This design was run with a modified .lib file in place of the original IHP SG13G2 PDK's. Gate delays, capacitances and power were changed (see the excerpt below), so these are not the results of the original IHP SG13G2. The PDK's .lef, .gds and wire RC files are unchanged.

File: src/rtl/arinc_tx_scheduler.sv
// ARINC429 TX scheduler: pops the TX FiFo one word at a time, optionally inserts odd parity,
// hands the word to the serializer via valid/ready and then enforces the inter-word gap.
module arinc_tx_scheduler #(
  parameter int unsigned DIV_HI   = 240,
  parameter int unsigned DIV_LO   = 1920,
  parameter int unsigned GAP_BITS = 4,
  parameter int unsigned CNT_W    = 16
) (
  input  logic             clk,
  input  logic             rst,
  input  logic             en,
  input  logic             speed_hi,
  input  logic             parity_en,
  input  logic [31:0]      fifo_dout,
  input  logic             fifo_empty,
  output logic             fifo_rd_en,
  output logic [31:0]      tx_word,
  output logic             tx_valid,
  input  logic             tx_ready,
  input  logic             tx_done,
  output logic             tx_speed_hi,
  output logic             busy,
  output logic [CNT_W-1:0] words_sent
);

  localparam int unsigned GAP_MAX = GAP_BITS * DIV_LO;
  localparam int unsigned GAP_W   = $clog2(GAP_MAX + 1);
  localparam logic [GAP_W-1:0] GAP_LD_HI = GAP_W'(GAP_BITS * DIV_HI - 1);
  localparam logic [GAP_W-1:0] GAP_LD_LO = GAP_W'(GAP_BITS * DIV_LO - 1);

  typedef enum logic [2:0] {
    S_IDLE,
    S_POP,
    S_LATCH,
    S_OFFER,
    S_SEND,
    S_GAP
  } state_t;

  state_t             state_q, state_d;
  logic               rd_q, rd_d;
  logic [31:0]        word_q, word_d;
  logic               valid_q, valid_d;
  logic               spd_q, spd_d;
  logic               par_q, par_d;
  logic               busy_q, busy_d;
  logic [CNT_W-1:0]   sent_q, sent_d;
  logic [GAP_W-1:0]   gap_q, gap_d;

  always_comb begin
    state_d = state_q;
    rd_d    = 1'b0;
    word_d  = word_q;
    valid_d = valid_q;
    spd_d   = spd_q;
    par_d   = par_q;
    sent_d  = sent_q;
    gap_d   = gap_q;
    unique case (state_q)
      S_IDLE: begin
        if (en && !fifo_empty) begin
          state_d = S_POP;
          rd_d    = 1'b1;
          spd_d   = speed_hi;
          par_d   = parity_en;
        end
      end
      S_POP: state_d = S_LATCH;
      S_LATCH: begin
        word_d  = par_q ? {~^fifo_dout[30:0], fifo_dout[30:0]} : fifo_dout;
        valid_d = 1'b1;
        state_d = S_OFFER;
      end
      S_OFFER: begin
        if (tx_ready) begin
          valid_d = 1'b0;
          state_d = S_SEND;
        end
      end
      // tx_done is only looked at here, so a done coinciding with the handshake is dropped
      S_SEND: begin
        if (tx_done) begin
          state_d = S_GAP;
          sent_d  = sent_q + 1'b1;
          gap_d   = spd_q ? GAP_LD_HI : GAP_LD_LO;
        end
      end
      S_GAP: begin
        if (gap_q == '0) state_d = S_IDLE;
        else             gap_d   = gap_q - 1'b1;
      end
      default: state_d = S_IDLE;
    endcase
    busy_d = (state_d != S_IDLE);
  end

  always_ff @(posedge clk or negedge rst) begin
    if (!rst) begin
      state_q <= S_IDLE;
      rd_q    <= 1'b0;
      word_q  <= '0;
      valid_q <= 1'b0;
      spd_q   <= 1'b0;
      par_q   <= 1'b0;
      busy_q  <= 1'b0;
      sent_q  <= '0;
      gap_q   <= '0;
    end else begin
      state_q <= state_d;
      rd_q    <= rd_d;
      word_q  <= word_d;
      valid_q <= valid_d;
      spd_q   <= spd_d;
      par_q   <= par_d;
      busy_q  <= busy_d;
      sent_q  <= sent_d;
      gap_q   <= gap_d;
    end
  end

  assign fifo_rd_en  = rd_q;
  assign tx_word     = word_q;
  assign tx_valid    = valid_q;
  assign tx_speed_hi = spd_q;
  assign busy        = busy_q;
  assign words_sent  = sent_q;

endmodule
File: config.mk
export PLATFORM = ihp-sg13g2
export DESIGN_NAME = arinc_tx_scheduler
export DESIGN_NICKNAME = d
export VERILOG_FILES = /design/src/rtl/arinc_tx_scheduler.sv
export SDC_FILE = /design/constraint.sdc
export NUM_CORES = 1
export LEC_CHECK = 0
export ABC_AREA = 0
export BUFFER_PORTS_ARGS = -buffer_cell sg13g2_buf_2
export CAP_MARGIN = 20
export CORE_UTILIZATION = 53
export DETAILED_ROUTE_END_ITERATION = 8
export GPL_TIMING_DRIVEN = 0
export LIB_FILES = /design/modified/sg13g2_stdcell_typ_1p20V_25C.lib
export PLACE_DENSITY = 0.9
export SKIP_CTS_REPAIR_TIMING = 1
export SLEW_MARGIN = 20
export SYNTH_ARGS = -nofsm -noshare
export SYNTH_HDL_FRONTEND = slang
export SYNTH_SLANG_ARGS = --single-unit
File: constraint.sdc
create_clock -name clk -period 1.2 [get_ports clk]
set_input_delay 0.12 -clock clk [delete_from_list [all_inputs] [get_ports clk]]
set_output_delay 0.12 -clock clk [all_outputs]
set_load 0.01 [all_outputs]
File: ihp-sg13g2_excerpts/config.mk
# Excerpt of ihp-sg13g2/config.mk
# A value set with ?= is a default, which the design's own settings replace.
export DONT_USE_CELLS += \
sg13g2_lgcp_1 \
sg13g2_sighold \
sg13g2_slgcp_1 \
sg13g2_dfrbp_2
export MIN_ROUTING_LAYER    ?= Metal2
export MAX_ROUTING_LAYER    ?= Metal5
File: ihp-sg13g2_excerpts/tech.lef
# Excerpt of ihp-sg13g2/lef/sg13g2_tech.lef
LAYER Metal1
  TYPE ROUTING ;
  DIRECTION HORIZONTAL ;
  PITCH 0.42 ;
  WIDTH 0.16 ;
END Metal1
LAYER Metal2
  TYPE ROUTING ;
  DIRECTION VERTICAL ;
  PITCH 0.48 ;
  WIDTH 0.20 ;
END Metal2
LAYER Metal3
  TYPE ROUTING ;
  DIRECTION HORIZONTAL ;
  PITCH 0.42 ;
  WIDTH 0.20 ;
END Metal3
LAYER Metal4
  TYPE ROUTING ;
  DIRECTION VERTICAL ;
  PITCH 0.48 ;
  WIDTH 0.20 ;
END Metal4
LAYER Metal5
  TYPE ROUTING ;
  DIRECTION HORIZONTAL ;
  PITCH 0.42 ;
  WIDTH 0.20 ;
END Metal5
# Excerpt of ihp-sg13g2/lef/sg13g2_stdcell.lef
SITE CoreSite
  CLASS CORE ;
  SIZE 0.48 BY 3.78 ;
END CoreSite
File: ihp-sg13g2_excerpts/setRC.tcl
# Excerpt of ihp-sg13g2/setRC.tcl
# Resistance in kohm and capacitance in pF, per um of wire. Final timing uses extracted values instead.
set_layer_rc -layer Metal2 -resistance 2.53519E-03 -capacitance 1.69121E-04
set_layer_rc -layer Metal3 -resistance 1.54329E-03 -capacitance 1.82832E-04
set_layer_rc -layer Metal4 -resistance 6.31424E-04 -capacitance 1.66454E-04
set_layer_rc -layer Metal5 -resistance 6.84051E-04 -capacitance 8.57431E-05
set_wire_rc -signal -resistance 2.07259E-03 -capacitance 1.73072E-04
set_wire_rc -clock -resistance 2.48603E-03 -capacitance 1.44812E-04
File: ihp-sg13g2_excerpts/modified/cells.lib
/* modified .lib (not the original values) */
/* Excerpt of the modified library that the flow read. It holds, for a selection of cell families,
   the type with the most total area after synthesis of the first run. Some cells of the worst setup
   path after synthesis of the first run are included. Delay tables are given for some arcs of that
   path, cut to the rows and columns near its slews and loads. Further tables are examples, with
   their first few index points only. Other cells, attributes and tables are omitted. */
/* /design/modified/sg13g2_stdcell_typ_1p20V_25C.lib (modified) */
library (sg13g2_stdcell_typ_1p20V_25C) {
  delay_model : table_lookup;
  capacitive_load_unit (1,pf);
  leakage_power_unit : "1pW";
  time_unit : "1ns";
  voltage_unit : "1V";
  nom_voltage : 1.2;
  power_lut_template (POWER_7x7ds1) {
    variable_1 : input_transition_time;
    variable_2 : total_output_net_capacitance;
  }
  lu_table_template (TIMING_DELAY_7x7ds1) {
    variable_1 : input_net_transition;
    variable_2 : total_output_net_capacitance;
  }
  power_lut_template (passive_POWER_7x1ds1) {
    variable_1 : input_transition_time;
  }
  cell (sg13g2_a21oi_1) {
    area : 9.072;
    cell_leakage_power : 83.5682;
    pin (Y) {
      direction : "output";
      function : "!((A1*A2)+B1)";
      timing () {
        related_pin : "A1";
        timing_sense : negative_unate;
        timing_type : combinational;
        cell_rise (TIMING_DELAY_7x7ds1) {
          index_1 ("0.0186, 0.0966");
          index_2 ("0.001, 0.0234");
          values ( \
            "0.0337753, 0.128666", \
            "0.0523064, 0.152037" \
          );
        }
      }
    }
    pin (A1) {
      direction : "input";
      capacitance : 0.00247141;
    }
    pin (A2) {
      direction : "input";
      capacitance : 0.00250058;
    }
    pin (B1) {
      direction : "input";
      capacitance : 0.0023602;
    }
  }
  cell (sg13g2_and2_1) {
    area : 9.072;
    cell_leakage_power : 101.831;
    pin (X) {
      direction : "output";
      function : "(A*B)";
      timing () {
        related_pin : "A";
        timing_sense : positive_unate;
        timing_type : combinational;
        cell_rise (TIMING_DELAY_7x7ds1) {
          index_1 ("0.0186, 0.0966");
          index_2 ("0.001, 0.0234, 0.039");
          values ( \
            "0.0596677, 0.121574, 0.160907", \
            "0.0886385, 0.151421, 0.190685" \
          );
        }
      }
    }
    pin (A) {
      direction : "input";
      capacitance : 0.00175437;
    }
    pin (B) {
      direction : "input";
      capacitance : 0.00174992;
    }
  }
  cell (sg13g2_buf_1) {
    area : 7.2576;
    cell_leakage_power : 56.2617;
    pin (X) {
      direction : "output";
      function : "A";
    }
    pin (A) {
      direction : "input";
      capacitance : 0.00196915;
    }
  }
  cell (sg13g2_buf_4) {
    area : 14.5152;
    pin (X) {
      direction : "output";
      function : "A";
      timing () {
        related_pin : "A";
        timing_sense : positive_unate;
        timing_type : combinational;
        cell_fall (TIMING_DELAY_7x7ds1) {
          index_1 ("0.0186, 0.0966");
          index_2 ("0.001, 0.0936");
          values ( \
            "0.0543268, 0.110182", \
            "0.0868652, 0.143598" \
          );
        }
      }
    }
    pin (A) {
      direction : "input";
      capacitance : 0.00322087;
    }
  }
  cell (sg13g2_dfrbpq_1) {
    area : 48.9888;
    cell_leakage_power : 265.468;
    pin (Q) {
      direction : "output";
      function : "IQ";
      timing () {
        related_pin : "CLK";
        timing_sense : non_unate;
        timing_type : rising_edge;
        cell_fall (TIMING_DELAY_7x7ds1) {
          index_1 ("0.0186, 0.0966");
          index_2 ("0.001, 0.0234, 0.039");
          values ( \
            "0.114171, 0.154747, 0.180361", \
            "0.142002, 0.182671, 0.208386" \
          );
        }
      }
    }
    pin (CLK) {
      direction : "input";
      capacitance : 0.00229883;
      internal_power () {
        rise_power (passive_POWER_7x1ds1) {
          index_1 ("0.0186, 0.0966, 0.174");
          values ( \
            "0.00961072, 0.00927463, 0.0092976" \
          );
        }
      }
    }
    pin (D) {
      direction : "input";
      capacitance : 0.00117828;
    }
    pin (RESET_B) {
      direction : "input";
      capacitance : 0.00422193;
    }
    ff (IQ,IQN) {
      clear : "RESET_B'";
      clocked_on : "CLK";
      next_state : "D";
    }
  }
  cell (sg13g2_inv_1) {
    area : 5.4432;
    cell_leakage_power : 54.1828;
    pin (Y) {
      direction : "output";
      function : "!(A)";
      timing () {
        related_pin : "A";
        timing_sense : negative_unate;
        timing_type : combinational;
        cell_rise (TIMING_DELAY_7x7ds1) {
          index_1 ("0.0186, 0.0966, 0.174");
          index_2 ("0.001, 0.0234");
          values ( \
            "0.0176856, 0.0730113", \
            "0.0342567, 0.109546", \
            "0.042535, 0.138486" \
          );
        }
      }
    }
    pin (A) {
      direction : "input";
      capacitance : 0.00232263;
    }
  }
  cell (sg13g2_mux2_1) {
    area : 18.144;
    cell_leakage_power : 162.584;
    pin (X) {
      direction : "output";
      function : "(!S*A0)+(S*A1)";
      timing () {
        related_pin : "A0";
        timing_sense : positive_unate;
        timing_type : combinational;
        cell_rise (TIMING_DELAY_7x7ds1) {
          index_1 ("0.0186, 0.0966, 0.174");
          index_2 ("0.001, 0.0234, 0.039");
          values ( \
            "0.0552114, 0.104564, 0.135585", \
            "0.0800298, 0.129615, 0.160704", \
            "0.0969185, 0.147128, 0.178316" \
          );
        }
      }
      internal_power () {
        related_pin : "S";
        rise_power (POWER_7x7ds1) {
          index_1 ("0.0186, 0.0966");
          index_2 ("0.001, 0.0234");
          values ( \
            "0.00762449, 0.00794419", \
            "0.00754776, 0.00785125" \
          );
        }
      }
    }
    pin (A0) {
      direction : "input";
      capacitance : 0.00230786;
    }
    pin (A1) {
      direction : "input";
      capacitance : 0.00239423;
    }
    pin (S) {
      direction : "input";
      capacitance : 0.00419176;
    }
  }
  cell (sg13g2_nand2_1) {
    area : 7.2576;
    cell_leakage_power : 49.5598;
    pin (Y) {
      direction : "output";
      function : "!(A*B)";
      timing () {
        related_pin : "A";
        timing_sense : negative_unate;
        timing_type : combinational;
        cell_rise (TIMING_DELAY_7x7ds1) {
          index_1 ("0.0186, 0.0966");
          index_2 ("0.001, 0.0234, 0.039");
          values ( \
            "0.0172657, 0.0660138, 0.098873", \
            "0.0332163, 0.0984299, 0.132461" \
          );
        }
      }
    }
    pin (A) {
      direction : "input";
      capacitance : 0.00225103;
    }
    pin (B) {
      direction : "input";
      capacitance : 0.00232293;
    }
  }
  cell (sg13g2_nor2_1) {
    area : 7.2576;
    cell_leakage_power : 44.7787;
    pin (Y) {
      direction : "output";
      function : "!(A+B)";
    }
    pin (A) {
      direction : "input";
      capacitance : 0.00237173;
    }
    pin (B) {
      direction : "input";
      capacitance : 0.00227687;
    }
  }
  cell (sg13g2_nor2b_2) {
    area : 12.7008;
    pin (Y) {
      direction : "output";
      function : "!(A+!B_N)";
      timing () {
        related_pin : "B_N";
        timing_sense : positive_unate;
        timing_type : combinational;
        cell_rise (TIMING_DELAY_7x7ds1) {
          index_1 ("0.0966, 0.174");
          index_2 ("0.001, 0.0468, 0.078");
          values ( \
            "0.109589, 0.236999, 0.321677", \
            "0.13332, 0.261476, 0.346121" \
          );
        }
      }
    }
    pin (A) {
      direction : "input";
      capacitance : 0.00442389;
    }
    pin (B_N) {
      direction : "input";
      capacitance : 0.00209077;
    }
  }
  cell (sg13g2_o21ai_1) {
    area : 9.072;
    cell_leakage_power : 68.3856;
    pin (Y) {
      direction : "output";
      function : "!((A1+A2)*B1)";
      timing () {
        related_pin : "A2";
        timing_sense : negative_unate;
        timing_type : combinational;
        cell_fall (TIMING_DELAY_7x7ds1) {
          index_1 ("0.0186, 0.0966");
          index_2 ("0.001, 0.0234");
          values ( \
            "0.0444343, 0.15105", \
            "0.0706991, 0.190677" \
          );
        }
      }
    }
    pin (A1) {
      direction : "input";
      capacitance : 0.00276467;
    }
    pin (A2) {
      direction : "input";
      capacitance : 0.00273929;
    }
    pin (B1) {
      direction : "input";
      capacitance : 0.0026319;
    }
  }
  cell (sg13g2_or3_1) {
    area : 12.7008;
    cell_leakage_power : 76.8115;
    pin (X) {
      direction : "output";
      function : "(A+B+C)";
      timing () {
        related_pin : "B";
        timing_sense : positive_unate;
        timing_type : combinational;
        cell_fall (TIMING_DELAY_7x7ds1) {
          index_1 ("0.0186, 0.0966, 0.174");
          index_2 ("0.001, 0.0234");
          values ( \
            "0.140918, 0.223403", \
            "0.171899, 0.25468", \
            "0.194886, 0.279407" \
          );
        }
      }
    }
    pin (A) {
      direction : "input";
      capacitance : 0.0025164;
    }
    pin (B) {
      direction : "input";
      capacitance : 0.0024518;
    }
    pin (C) {
      direction : "input";
      capacitance : 0.00233099;
    }
  }
  cell (sg13g2_or4_1) {
    area : 14.5152;
    pin (X) {
      direction : "output";
      function : "(A+B+C+D)";
      timing () {
        related_pin : "C";
        timing_sense : positive_unate;
        timing_type : combinational;
        cell_fall (TIMING_DELAY_7x7ds1) {
          index_1 ("0.0186, 0.0966, 0.174");
          index_2 ("0.001, 0.0234, 0.039");
          values ( \
            "0.182862, 0.278165, 0.324139", \
            "0.211052, 0.307057, 0.352845", \
            "0.234554, 0.331499, 0.377343" \
          );
        }
      }
    }
    pin (A) {
      direction : "input";
      capacitance : 0.00251021;
    }
    pin (B) {
      direction : "input";
      capacitance : 0.00242224;
    }
    pin (C) {
      direction : "input";
      capacitance : 0.00239046;
    }
    pin (D) {
      direction : "input";
      capacitance : 0.00231082;
    }
  }
  cell (sg13g2_xnor2_1) {
    area : 14.5152;
    cell_leakage_power : 99.3312;
    pin (Y) {
      direction : "output";
      function : "!(A^B)";
      timing () {
        related_pin : "A";
        timing_sense : non_unate;
        timing_type : combinational;
        cell_rise (TIMING_DELAY_7x7ds1) {
          index_1 ("0.0186, 0.0966");
          index_2 ("0.001, 0.0234");
          values ( \
            "0.0391652, 0.134219", \
            "0.0589952, 0.15738" \
          );
        }
      }
      internal_power () {
        related_pin : "B";
        rise_power (POWER_7x7ds1) {
          index_1 ("0.0186, 0.0966, 0.174");
          index_2 ("0.001, 0.0234, 0.039");
          values ( \
            "0.00707965, 0.00705022, 0.00688961", \
            "0.00677955, 0.00691986, 0.00688576", \
            "0.00678451, 0.00693226, 0.00688332" \
          );
        }
      }
    }
    pin (A) {
      direction : "input";
      capacitance : 0.00460987;
    }
    pin (B) {
      direction : "input";
      capacitance : 0.00417241;
    }
  }
}
Results with the modified .lib:
# --- Use of the excerpt's cells after synthesis of the first run ---
synth_cells_by_type:
  columns: ["cell_type", "n", "area_um2"]
  rows:
  - ["dfrbpq_1", 69, 3380.2]
  - ["mux2_1", 33, 598.8]
  - ["xnor2_1", 38, 551.6]
  - ["o21ai_1", 20, 181.4]
  - ["nand2_1", 19, 137.9]
  - ["nor2_1", 15, 108.9]
  - ["a21oi_1", 9, 81.6]
  - ["buf_1", 8, 58.1]
  - ["inv_1", 6, 32.7]
  - ["and2_1", 3, 27.2]
  - ["or3_1", 2, 25.4]
  - ["buf_4", 1, 14.5]
  - ["or4_1", 1, 14.5]
  - ["nor2b_2", 1, 12.7]
  - ["other types (19)", 54, 631.3]
  - ["total", 279, 5856.8]

# --- Worst setup path after synthesis of the first run, arc by arc ---
# OpenSTA, ideal clock, no wires.
synth_path_start:
  path_type: "register to register"
  launch_clock_arrival_ns: 0.0000
synth_path_arcs:
  columns: ["cell_type", "arc", "edges", "in_slew_ns", "load_pF", "arc_delay_ns"]
  rows:
  - ["dfrbpq_1", "CLK -> Q", "rise -> fall", 0.0000, 0.0195, 0.1411]
  - ["or3_1", "B -> X", "fall -> fall", 0.0500, 0.0031, 0.1611]
  - ["buf_4", "A -> X", "fall -> fall", 0.0380, 0.0229, 0.0757]
  - ["or4_1", "C -> X", "fall -> fall", 0.0286, 0.0090, 0.2204]
  - ["nor4_2", "D -> Y", "fall -> rise", 0.0672, 0.0079, 0.1120]
  - ["nor2b_2", "B_N -> Y", "rise -> rise", 0.1234, 0.0054, 0.1301]
  - ["o21ai_1", "A2 -> Y", "rise -> fall", 0.0405, 0.0026, 0.0595]
  - ["o21ai_1", "B1 -> Y", "fall -> rise", 0.0492, 0.0012, 0.0409]
synth_path_end:
  arrival_time_ns: 0.9407
  required_ns: 1.1055
  slack_ns: 0.1648

Results with the modified .lib:
==> summary.txt, run 1 <==
Status - finished, violations left
Failing checks - fanout limit
DIE AREA - 19600 µm²
Initial core utilization - 54.8%
Routability cong. - 0.514
WS Path Type - reg2reg
Clock skew - 0.00273 ns
Drt wl/cell - 27.6 µm
Maximum root-to-sink buffer count - 2
Max rail drop VDD - 11.8 mV
Max-fanout violation count - 1
Initial antenna violation count - 0
Final Hold Viols - 0
Antenna viol nets, final - 0
Tcrit/Tclk final - 96.0%
Metal4 Use GR - 0.333%
Share of cells above drive strength 1 - 26.7%
Placed insts - 388
Power Dens Cells - 930 nW/µm²
XOR/XNOR Fraction of Synth Area - 11.6%
Startpoint types - flop
WL final - 12700 µm
Fin cells - 461
Worst-skew pair later-pin latency - 0.27 ns
CP max-delay cell - or4_1
Syn nets - 319
CTS clk-pin slew, worst paths - 0.03 ns
IO Pins - 92
WHS - 0.0106 ns
Number of iterations in the first detailed-routing pass - 4
Post-route setup slack - 0.0475 ns
Core Area - 10700 µm²
Number of core rows - 27
Synth Cell Area - 5860 µm²
Max-slew violation count - 0
Die Height - 140 µm
Fin area - 7900 µm²
Dpl cell area - 6810 µm²
Max Clock Freq - 868 MHz
Chip width - 140 µm
Mean post-synth cell area - 21.0 µm²
GRT Overall Usage - 7.98%
Detailed placement HPWL - 9070 µm
# nets final - 492
Vias/cell - 5.87
Slew headroom - 92.6%
Num CTS Buffers - 17
Vias in the first global route - 2542
CTS root buffer - buf_4
Drt drc - 0
Simple-Gate Fraction of Synth Area - 12.5%
Most common flop cell mapped by yosys - dfrbpq_1
Most crowded layer after global routing - Metal2
CP max stage delay - 0.21 ns
Leakage - 0.157 µW
Sequential share of the synthesized area - 57.7%
Layout area overhead - 34.9%
Crit path time final - 1.15 ns
Via count - 2707
Largest net degree at the start of global routing - 17
# setup viols final - 0
Post-synth cell types - 33
H-tree levels - 4
Seq cells post-synth - 69
Worst Path Required - 1.37 ns
YS warnings - 1
Compound-Gate Fraction of Synth Area - 5.51%
Slew @ Worst Pin - 0.187 ns
CP Max Fanout - 8
Mux cell area share after synthesis - 10.2%
Metal2 WL - 7020 µm
Metal3 Usage GRT - 12.3%
Main combinational cell family by area after synthesis - simple AND/OR/NAND/NOR gates
Cell count after synthesis - 279
Worst hold-check path type - in2reg
Tap cells - 0
Initial drt markers - 243
# clock sinks - 69
CTS tree - done
Antenna fix cells - 0
Metal3 wire len - 5370 µm
Buffers added on ports - 91
Global-route wire length before repair - 17300 µm
Pre-CTS setup slack - -0.135 ns
Metal4 wire len - 330 µm
GRT overflow - 0
Global routing usage on Metal2 - 20.3%
Crit end category - flop
CP Cell Sequence - or3_1 -> buf_4 -> buf_4 -> or4_1 -> nor4_2 -> nor2b_2 -> o21ai_1 -> o21ai_1
Max-cap violations - 0
Worst Path Arrival - 1.32 ns
through the flow:
step	utilization (%)	total power, µW	setup TNS [ns]
global route	74.0	7730	-0.0264
floorplan	-	5110	0
global placement	62.6	5780	0
finish	74.0	7340	0
detailed placement	63.8	5940	-0.862
CTS	68.0	7270	-0.987
layout by cell type (no fill, tap or decap):
| cell | Yosys | layout |
|---|---|---|
| buf_2 | 1 | 94 |
| dfrbpq_1 | 69 | 67 |
| xnor2_1 | 38 | 38 |
| buf_1 | 8 | 37 |
| mux2_1 | 33 | 33 |
| dlygate4sd3_1 | 0 | 31 |
| o21ai_1 | 20 | 20 |
| nand2_1 | 19 | 19 |
| buf_8 | 1 | 17 |
| inv_1 | 6 | 17 |
| nor2_1 | 15 | 15 |
| nor3_1 | 9 | 9 |
| a21oi_1 | 9 | 9 |
| xor2_1 | 9 | 9 |
| nand3_1 | 7 | 7 |
| nand4_1 | 4 | 4 |
| and2_1 | 3 | 3 |
| nor4_2 | 2 | 3 |
| buf_4 | 1 | 3 |
| a21o_1 | 3 | 3 |
| nand2b_1 | 3 | 3 |
| nor2b_1 | 3 | 3 |
| and3_1 | 2 | 2 |
| or3_1 | 2 | 2 |
| a22oi_1 | 2 | 2 |
| dfrbpq_2 | 0 | 2 |
| nor2_2 | 1 | 1 |
| or2_1 | 1 | 1 |
| nand3b_1 | 1 | 1 |
| or4_1 | 1 | 1 |
| nand2_2 | 1 | 1 |
| nor4_1 | 2 | 1 |
| nor3_2 | 1 | 1 |
| and4_1 | 1 | 1 |
| nor2b_2 | 1 | 1 |
routing by layer:
metal | share of wire (%) | up-vias
Metal3 | 42 | 66
Metal1 | - | 1368
Metal4 | 2.6 | 0
Metal2 | 55 | 1273
Metal5 | 0 | -
report_power, final:
part           switching [µW]  internal (µW)  total, µW
Clock                     580            724       1300
Combinational            1010           1030       2040
Sequential                306           3700       4010
Total                    1900           5450       7340
cell families (layout without fill, tap and decap cells):
family	count (synthesis)	after routing
flops	69	69
buf+inv	17	199
compound gates	34	34
xor+xnor	47	47
mux	33	33
simple gates	79	79
state kept, by name, summed over array words and instances, names as in the netlist:
signal       cells
busy             1
tx_speed_hi      1
tx_word         32
tx_valid         1
par_q            1
words_sent      16
state_q          3
gap_q           13
fifo_rd_en       1
cell usage after synthesis, types with 3 or more instances:
master | number | share of area (%)
a21o_1 | 3 | 0.65
a21oi_1 | 9 | 1.4
and2_1 | 3 | 0.46
buf_1 | 8 | 0.99
dfrbpq_1 | 69 | 58
inv_1 | 6 | 0.56
mux2_1 | 33 | 10
nand2_1 | 19 | 2.4
nand2b_1 | 3 | 0.46
nand3_1 | 7 | 1.1
nand4_1 | 4 | 0.74
nor2_1 | 15 | 1.9
nor2b_1 | 3 | 0.46
nor3_1 | 9 | 1.4
o21ai_1 | 20 | 3.1
xnor2_1 | 38 | 9.4
xor2_1 | 9 | 2.2
worst paths after layout:
kind / endpoint / slack [ns] / depth (start not counted) / startpoint
hold / removal: tx_word[19]$_DFFE_PN0P_ / 0.01 / 2 / fifo_dout[19]
min in group asynchronous: tx_word[29]$_DFFE_PN0P_ / 0.24 / 3 / rst
max in group asynchronous: tx_word[5]$_DFFE_PN0P_ / 0.51 / 5 / rst
setup / recovery: gap_q[11]$_DFFE_PN0P_ / 0.05 / 8 / gap_q[0]$_DFFE_PN0P_
setup reg to reg: gap_q[11]$_DFFE_PN0P_ / 0.05 / 8 / gap_q[0]$_DFFE_PN0P_
hold reg to reg: words_sent[15]$_DFFE_PN0P_ / 0.20 / 1 / words_sent[15]$_DFFE_PN0P_
critical path: cells and delay by family, from the launching register on:
family	cells	cell delay [ns]
buffers and inverters	2	0.14
AOI/OAI and AO/OA	2	0.12
DFF	1	0.14
and+or+nand+nor	4	0.66
cell type report:
type / instances / area (µm²)
repair buffers: 154 / 1570
clock inverters: 11 / 59.9
multi-input cells: 193 / 2350
fillers: 419 / 2780
flip-flops and latches: 69 / 3380
clock buffers: 17 / 392
plain buffers: 11 / 105
inverters: 6 / 32.7
Note: power is estimated with default switching activity, not from simulation.
==> run 2: changes to the inputs <==
--- a/config.mk
+++ b/config.mk
@@ -12,6 +12,7 @@
 export DETAILED_ROUTE_END_ITERATION = 8
 export GPL_TIMING_DRIVEN = 0
 export LIB_FILES = /design/modified/sg13g2_stdcell_typ_1p20V_25C.lib
+export MAX_ROUTING_LAYER = Metal4
 export PLACE_DENSITY = 0.9
 export SKIP_CTS_REPAIR_TIMING = 1
 export SLEW_MARGIN = 20
Results with the modified .lib:
==> summary.txt, run 2 (same netlist as run 1, synthesis figures left out) <==
Status - finished, violations left
Failing checks - fanout limit
Initial core utilization - 54.8%
DIE AREA - 19600 µm²
WL final - 12800 µm
Worst Path Arrival - 1.32 ns
Core Area - 10700 µm²
Routability cong. - 0.639
Share of cells above drive strength 1 - 26.7%
Max rail drop VDD - 7.00 mV
Worst Path Required - 1.37 ns
Clock skew - 0.00300 ns
# clock sinks - 69
H-tree levels - 4
Commonest non-fill, non-tap cell in the layout - buf_2
Drt wl/cell - 27.6 µm
Final Hold Viols - 0
Buffers added on ports - 91
Register area - 3390 µm²
Num CTS Buffers - 17
IO Pins - 92
Tap cells - 0
Startpoint types - flop
Antenna viol nets, final - 0
Slew headroom - 92.6%
Detailed placement HPWL - 9070 µm
WS Path Type - reg2reg
Max-slew violation count - 0
Area occupied by multi-input gates - 2350 µm²
Fillers - 417
CTS clk-pin slew, worst paths - 0.03 ns
Global-route wire length before repair - 17300 µm
Seq pwr share - 54.5%
Initial antenna violation count - 0
Gate power share - 27.9%
Number of iterations in the first detailed-routing pass - 4
Clk pwr share - 17.7%
Worst hold-check path type - in2reg
Max Clock Freq - 871 MHz
Chip width - 140 µm
Max-cap violations - 0
CTS root buffer - buf_4
Leakage - 0.155 µW
Crit end category - flop
Largest net degree at the start of global routing - 17
Initial drt markers - 221
# setup viols final - 0
Worst-skew pair later-pin latency - 0.26 ns
Internal - 5460 µW
Die Height - 140 µm
Via count - 2688
Most frequent cells in the layout - buf_2 (94), dfrbpq_1 (66), buf_1 (38), xnor2_1 (38)
GRT overflow - 0
Vias in the first global route - 2568
Sw Share - 25.8%
Max-fanout violation count - 1
Drt drc - 0
CP Max Fanout - 8
Crit path time final - 1.15 ns
Sw Pwr - 1900 µW
# nets final - 495
Post-layout util - 74.4%
Power Dens Cells - 926 nW/µm²
Layout area overhead - 35.7%
Slew @ Worst Pin - 0.185 ns
Tcrit/Tclk final - 95.7%
Number of core rows - 27
Antenna fix cells - 0
WHS - 0.0534 ns
CTS tree - done
Largest register FFs - 32
Vias/cell - 5.79
GRT Overall Usage - 11.1%
Maximum root-to-sink buffer count - 2
[run 2: power by group through the flow]
stage	logic, µW	registers (µW)	clock network [µW]
6_report	2050	4010	1300
3_3_place_gp	1800	3970	0
5_1_grt	2250	4070	1420
4_1_cts	1950	4000	1320
2_1_floorplan	1030	4080	0
3_5_place_dp	1920	4020	0
[run 2: worst paths after layout]
path / endpoint / cells past startpoint / from / slack, ns
min in group asynchronous: tx_word[20]$_DFFE_PN0P_ / 3 / rst / 0.24
worst min-delay path: tx_valid$_DFFE_PN0P_ / 3 / tx_ready / 0.05
worst max-delay path: gap_q[11]$_DFFE_PN0P_ / 8 / gap_q[1]$_DFFE_PN0P_ / 0.05
worst max register to register: gap_q[11]$_DFFE_PN0P_ / 8 / gap_q[1]$_DFFE_PN0P_ / 0.05
max in group asynchronous: tx_word[5]$_DFFE_PN0P_ / 5 / rst / 0.50
worst min register to register: words_sent[15]$_DFFE_PN0P_ / 1 / words_sent[15]$_DFFE_PN0P_ / 0.20
[run 2: layer usage]
| metal | vias up | wire [µm] | part of all wire [%] | global-route usage (%) |
|---|---|---|---|---|
| Metal5 | - | 0 | 0 | - |
| Metal4 | 0 | 375 | 2.9 | 0.333 |
| Metal3 | 70 | 5370 | 42 | 12.4 |
| Metal2 | 1244 | 7050 | 55 | 20.2 |
| Metal1 | 1374 | - | - | - |
[run 2: worst max-delay path, cell delays in order (launching register included)]
cell	delay, ns
dfrbpq_2	0.13
or3_1	0.16
buf_4	0.07
buf_8	0.06
or4_1	0.21
nor4_2	0.16
nor2b_2	0.14
o21ai_1	0.07
o21ai_1	0.05
[run 2: layout make-up]
type / instances / area share, %
Clock inverter: 11 / 0.753
Buffer: 11 / 1.32
Clock buffer: 17 / 4.93
Timing Repair Buffer: 157 / 20.4
Sequential cell: 69 / 42.6
Inverter: 6 / 0.411
Multi-Input combinational cell: 193 / 29.6
[run 2: metrics by stage]
stage | instance area (µm²) | cells | setup slack (ns) | total power [µW] | setup TNS [ns]
floorplan | 5860 | 279 | 0.165 | 5110 | 0
global placement | 6680 | 370 | 0.0829 | 5780 | 0
detailed placement | 6810 | 388 | -0.135 | 5940 | -0.862
CTS | 7260 | 416 | -0.146 | 7270 | -0.987
global route | 7950 | 464 | -0.0272 | 7740 | -0.0272
finish | 7950 | 464 | 0.0514 | 7360 | 0
